### src/rtl/inta_sequencer.sv
// CPU-side 8259 acknowledge sequencer: two INTA_N pulses, vector capture, core handoff, EOI write.
// Define INTA_NESTING_EN to allow a higher-priority INT to be acknowledged while a handler runs.
module inta_sequencer #(
  parameter int INTA_LOW  = 2,
  parameter int INTA_GAP  = 1,
  parameter int WR_LOW    = 2,
  parameter int MAX_DEPTH = 8
) (
  input  logic       CLK,
  input  logic       RST,
  input  logic       INT,
  input  logic       IE,
  input  logic       AEOI,
  input  logic [7:0] DATA_IN,
  input  logic       VECTOR_TAKEN,
  input  logic       HANDLER_DONE,
  output logic       INTA_N,
  output logic       WR_N,
  output logic       A0,
  output logic [7:0] DATA_OUT,
  output logic [7:0] VECTOR,
  output logic       VECTOR_VALID,
  output logic       BUSY,
  output logic [3:0] NEST_DEPTH,
  output logic [2:0] state_dbg
);

  typedef enum logic [2:0] {
    IDLE    = 3'd0,
    ACK1    = 3'd1,
    GAP     = 3'd2,
    ACK2    = 3'd3,
    PRESENT = 3'd4,
    HANDLER = 3'd5,
    EOI     = 3'd6
  } state_t;

  localparam logic [3:0] LOW_LOAD  = 4'(INTA_LOW - 1);
  localparam logic [3:0] GAP_LOAD  = 4'(INTA_GAP - 1);
  localparam logic [3:0] WR_LOAD   = 4'(WR_LOW - 1);
  localparam logic [3:0] DEPTH_MAX = 4'(MAX_DEPTH);
  localparam logic [7:0] OCW2_EOI  = 8'h20;

  state_t     state;
  logic [3:0] cnt;

  assign state_dbg = state;

  // Core handshake: VECTOR_VALID stays high with VECTOR frozen until the core
  // pulses VECTOR_TAKEN for one clock; the transfer completes on that edge.
  always_ff @(posedge CLK) begin
    if (RST) begin
      state        <= IDLE;
      cnt          <= 4'd0;
      INTA_N       <= 1'b1;
      WR_N         <= 1'b1;
      A0           <= 1'b1;
      DATA_OUT     <= 8'h00;
      VECTOR       <= 8'h00;
      VECTOR_VALID <= 1'b0;
      BUSY         <= 1'b0;
      NEST_DEPTH   <= 4'd0;
    end else begin
      case (state)
        IDLE: begin
          if (INT && IE) begin
            state  <= ACK1;
            INTA_N <= 1'b0;
            BUSY   <= 1'b1;
            cnt    <= LOW_LOAD;
          end
        end

        ACK1: begin
          if (cnt == 4'd0) begin
            state  <= GAP;
            INTA_N <= 1'b1;
            cnt    <= GAP_LOAD;
          end else begin
            cnt <= cnt - 4'd1;
          end
        end

        GAP: begin
          if (cnt == 4'd0) begin
            state  <= ACK2;
            INTA_N <= 1'b0;
            cnt    <= LOW_LOAD;
          end else begin
            cnt <= cnt - 4'd1;
          end
        end

        // The PIC drives the vector during the second pulse; take it as the pulse ends.
        ACK2: begin
          if (cnt == 4'd0) begin
            state        <= PRESENT;
            INTA_N       <= 1'b1;
            VECTOR       <= DATA_IN;
            VECTOR_VALID <= 1'b1;
          end else begin
            cnt <= cnt - 4'd1;
          end
        end

        PRESENT: begin
          if (VECTOR_TAKEN) begin
            state        <= HANDLER;
            VECTOR_VALID <= 1'b0;
            NEST_DEPTH   <= (NEST_DEPTH == DEPTH_MAX) ? NEST_DEPTH : NEST_DEPTH + 4'd1;
          end
        end

        HANDLER: begin
          if (HANDLER_DONE) begin
            if (AEOI) begin
              NEST_DEPTH <= NEST_DEPTH - 4'd1;
              if (NEST_DEPTH <= 4'd1) begin
                state <= IDLE;
                BUSY  <= 1'b0;
              end
            end else begin
              state    <= EOI;
              WR_N     <= 1'b0;
              A0       <= 1'b0;
              DATA_OUT <= OCW2_EOI;
              cnt      <= WR_LOAD;
            end
          end
`ifdef INTA_NESTING_EN
          else if (INT && IE && (NEST_DEPTH < DEPTH_MAX)) begin
            state  <= ACK1;
            INTA_N <= 1'b0;
            cnt    <= LOW_LOAD;
          end
`endif
        end

        EOI: begin
          if (cnt == 4'd0) begin
            WR_N       <= 1'b1;
            A0         <= 1'b1;
            DATA_OUT   <= 8'h00;
            NEST_DEPTH <= NEST_DEPTH - 4'd1;
            if (NEST_DEPTH <= 4'd1) begin
              state <= IDLE;
              BUSY  <= 1'b0;
            end else begin
              state <= HANDLER;
            end
          end else begin
            cnt <= cnt - 4'd1;
          end
        end

        default: begin
          state  <= IDLE;
          INTA_N <= 1'b1;
          WR_N   <= 1'b1;
          A0     <= 1'b1;
          BUSY   <= 1'b0;
        end
      endcase
    end
  end

endmodule

### config.mk
export PLATFORM = ihp-sg13g2
export DESIGN_NAME = inta_sequencer
export DESIGN_NICKNAME = d
export VERILOG_FILES = /design/src/rtl/inta_sequencer.sv
export SDC_FILE = /design/constraint.sdc
export NUM_CORES = 1
export LEC_CHECK = 0
export ABC_AREA = 1
export BUFFER_PORTS_ARGS = -buffer_cell sg13g2_buf_2
export CAP_MARGIN = 20
export CORE_ASPECT_RATIO = 0.75
export CORE_MARGIN = 25
export CORE_UTILIZATION = 30
export CTS_CLUSTER_DIAMETER = 100
export DETAILED_ROUTE_END_ITERATION = 7
export SLEW_MARGIN = 20
export SYNTH_ARGS = -nofsm -noshare
export SYNTH_HDL_FRONTEND = slang
export SYNTH_SLANG_ARGS = --single-unit
export TNS_END_PERCENT = 1
### constraint.sdc
create_clock -name CLK -period 2.5 [get_ports CLK]
set_input_delay 0.5 -clock CLK [delete_from_list [all_inputs] [get_ports CLK]]
set_output_delay 0.5 -clock CLK [all_outputs]
set_load 0.1 [all_outputs]
# Yosys cells after proc, flatten, opt, wreduce, memory -nomap -nowiden
# Cells that the tools add are included.
# word_totals
register_bits	31
word_cells	100
# op_classes
addsub	3
magnitude_cmp	1
n_eq_ne	20
mux	43
bitwise	3
n_reduce_logical	21
# ops
op	n
$mux W4	11
$mux W3	10
$mux W8	3
$ne A2 B2 Y1 const B	11
$pmux W3 S7	1
$pmux W4 S5	1
$pmux W8 S2	1
$pmux W4 S3	1
$reduce_and A4 Y1	3
$mux W1	11
$reduce_and A5 Y1	2
$eq A3 B3 Y1 const B	3
$pmux W1 S4	2
$reduce_and A8 Y1	1
$sub A4 B1 Y4 const B	2
$eq A3 B2 Y1 const B	2
$reduce_and A6 Y1	1
$reduce_bool A5 Y1	1
$reduce_or A5 Y1	1
$add A4 B1 Y4 const B	1
$eq A4 B4 Y1 const B	1
$le A4 B1 Y1 const B	1
$logic_not A4 Y1	1
$reduce_bool A2 Y1	2
14 further kinds	17

# Longest topological paths before layout
# logic_depth
depth_word	5
ltp_mapped	10

# Worst setup path before layout
# OpenSTA, ideal clock, no wires.
# synth_path
kind	register to output
from	register, netlist name A0
to	output port WR_N
arrival_time_ns	0.871
required_ns	2.000
path_slack_ns	1.129
stages_incl_launch_ff	2
path_cell_list	dfrbpq_1 -> buf_1
# synth_lines
item	line_no	source
end: declaration	18	output logic WR_N,

# Worst setup path in the final report
# layout_path
from	register cnt[0]
to	register VECTOR[0]
# layout_via
elab_chain_cells	2
# layout_lines
item	line_no	source
start: declaration	45	logic [3:0] cnt;
start signal: assignment	80	cnt <= cnt - 4'd1;
start signal: assignment	90	cnt <= cnt - 4'd1;
start signal: assignment	102	cnt <= cnt - 4'd1;
$logic_not A4 Y1	96	if (cnt == 4'd0) begin
$reduce_and A2 Y1 (no line)	--	
end signal: assignment	59	VECTOR <= 8'h00;
end signal: assignment	99	VECTOR <= DATA_IN;
end: declaration	21	output logic [7:0] VECTOR,
# Every way passes these cells.
# A chain may end at the register's enable or synchronous reset.

==> results.py <==
metrics = {
    "status": {
        "status": "complete, no violations",
    },
    "synth": {
        "synth_top_area_frac": 0.411,
        "syn_area_um2": 2860,
        "synth.most_common_cell": "nand2_1",
        "synth.top_cells.by_area": "dfrbpq_1, nand2_1, nor2_1",
        "synth.avg_cell_area_um2": 12.5,
        "ys.flop_type": "dfrbpq_1",
        "ys_seq_elements": 24,
        "synth_cells": 228,
        "synth_cell_types": 27,
        "yosys.area.top_type": "dfrbpq_1",
        "yosysSeqAreaShare": 0.411,
        "synthTopCellsByCount": "nand2_1, nor2_1, dfrbpq_1",
        "yosys_warnings": 1,
    },
    "sta": {
        "final-setup-viol-count": 0,
        "max-slew-margin-rel": 0.896,
        "max_freq_mhz": 754,
        "drv_slew": 0,
        "setup_ws_ns": 1.17,
        "fin_hold_ws_ns": 0.288,
        "rsz0062_at_grt": "false",
        "layout_min_cycle_time_ns": 1.33,
        "drv_fanout": 0,
        "hold_viol_final": 0,
        "fin_crit_sh": 0.531,
        "finClkSkew_ns": 0.00425,
        "tightest_slew_ns": 0.261,
        "tns_ns": 0,
    },
    "setup_path": {
        "crit_path_start_kind": "register",
        "critPathCaptureType": "register",
        "reg2regPathDepth": 8,
        "worstSetupPathType": "reg -> reg",
        "r2r_end": "VECTOR[0]",
        "worstPathArrival_ns": 1.40,
        "reg2reg_slack_ns": 1.17,
        "r2r-start": "cnt[0]",
        "worstPathMaxFanout": 8,
        "crit_required_ns": 2.57,
    },
    "power_and_ir_drop": {
        "max-vdd-ir-drop_v": 0.00488,
        "p_leak_nw": 346,
        "total_power_w": 0.00161,
        "powerDensity_nw_per_um2": 479,
    },
    "die": {
        "ios": 43,
        "num_tap_cells": 0,
        "rows": 21,
        "core_um2": 8880,
        "die_x_um": 163,
        "die_area_um2": 21900,
        "die_h_um": 135,
        "initial_core_util": 0.322,
    },
    "cts": {
        "clk_latency_ns": 0.19,
        "hold_buffers": 0,
        "numClockSinks": 24,
        "cts-root-buf": "buf_4",
        "cts_max_level": 2,
        "path_clk_slew_ns": 0.04,
        "clock_path_buffers": 2,
        "postCtsSetupRepairBufs": 0,
        "cts_made_buffers": 5,
        "cts_tree": "done",
        "post_cts_resized": 0,
    },
    "detailed_routing": {
        "ant_nets": 0,
        "drcViolationCount": 0,
        "routed_via_density": 5.03,
        "drt-metal2-wl_mm": 2.94,
        "vias": 1453,
        "wl_metal4_um": 63,
        "drt_pre_antenna_iters": 4,
        "wl_per_cell_um": 20.3,
        "routed_wirelength_mm": 5.85,
        "drt-initial-drc-count": 74,
        "metal3_length_mm": 2.85,
    },
    "finish": {
        "drive_gt1_frac": 0.197,
        "nFillCells": 631,
        "multi_input_area_um2": 1400,
        "fin_nets": 306,
        "num_antenna_cells": 0,
        "seq_area_um2": 1180,
        "areaGrowthSynthToFinish_pct": 17.9,
    },
    "hold_path": {
        "hold_end": "VECTOR[2]",
        "hold_path_depth": 2,
        "min_from": "VECTOR[2]",
        "hold_class": "reg -> reg",
    },
    "placement": {
        "place_hpwl_mm": 4.95,
        "io_buffers": 35,
        "post-place-ws_ns": 1.12,
        "gp_congestion": 0.496,
    },
    "global_route": {
        "grt_max_degree": 9,
        "grt_overflow": 0,
        "grt_pass1_vias": 1547,
        "antenna_found_initial": 0,
        "gr-usage-all-layers": 0.0381,
        "grt_pass1_wl_mm": 9.24,
    },
    "flow_run": {
        "drv_cap": 0,
    },
}
-- worst max-delay path by stage --
stage                      endpoint    from  slack, ns  depth (start not counted)
after floorplan                WR_N      A0       1.13                          1
after global placement       cnt[0]      IE       1.15                          8
after detailed placement     cnt[0]      IE       1.12                          8
after CTS                 VECTOR[6]  cnt[0]       1.16                          8
after global routing      VECTOR[4]  cnt[0]        1.0                          8
final                     VECTOR[0]  cnt[0]       1.17                          8
-- per-stage QoR --
stage,instance area [um2],util,instances
after floorplan,3070,-,257
after global placement,3300,0.371,284
after detailed placement,3300,0.371,284
after CTS,3370,0.380,289
after global routing,3370,0.380,289
final,3370,0.380,289
-- layer usage --
layer	track usage	vias up	share of wire
Metal1	-	818	-
Metal3	0.0673	16	0.49
Metal2	0.0874	619	0.50
Metal5	0	-	0
Metal4	0	0	0.011
-- state kept, by name, indices dropped and copies added, names as in the netlist --
name and count:
VECTOR 8, NEST_DEPTH 4, cnt 4, state_dbg 3
A0 1, BUSY 1, DATA_OUT 1, INTA_N 1
VECTOR_VALID 1
-- cell type report --
| class | count | share of cell area |
|---|---|---|
| clock buffer | 5 | 0.0215 |
| inverter | 25 | 0.0431 |
| timing repair buffer | 40 | 0.105 |
| sequential | 24 | 0.349 |
| tie | 31 | 0.0668 |
| multi-input combinational | 164 | 0.415 |
-- critical path, cell delays in order, from the launching register on --
cell      delay, ns
dfrbpq_1       0.21
nor2_2         0.10
nand3_1        0.25
inv_1          0.11
nand2_2        0.07
buf_1          0.15
buf_1          0.16
o21ai_1        0.11
a21oi_1        0.05
-- layout by cell type, fill, tap and decap left out, types with 7 or more instances in the layout --
cell type   n
dfrbpq_1   24
inv_1      22
nor2b_1     9
nand3_1    15
buf_2      35
tiehi      24
nor2_1     27
tielo       7
nand2_1    54
a21oi_1    16
o21ai_1    15
-- cells by family after synthesis --
| family | share of synthesized area |
|---|---|
| simple gates | 0.382 |
| xor+xnor | 0.00508 |
| compound gates | 0.102 |
| buf+inv | 0.0946 |
| flops | 0.411 |
| other cells | 0.00508 |
-- power breakdown --
part / internal, W / switching [W] / total [W]
logic: 0.000224 / 0.000557 / 0.000781
clock network: 0.0000737 / 0.0000795 / 0.000154
registers: 0.000634 / 0.0000444 / 0.000678
Note: power is estimated with default switching activity, not from simulation.
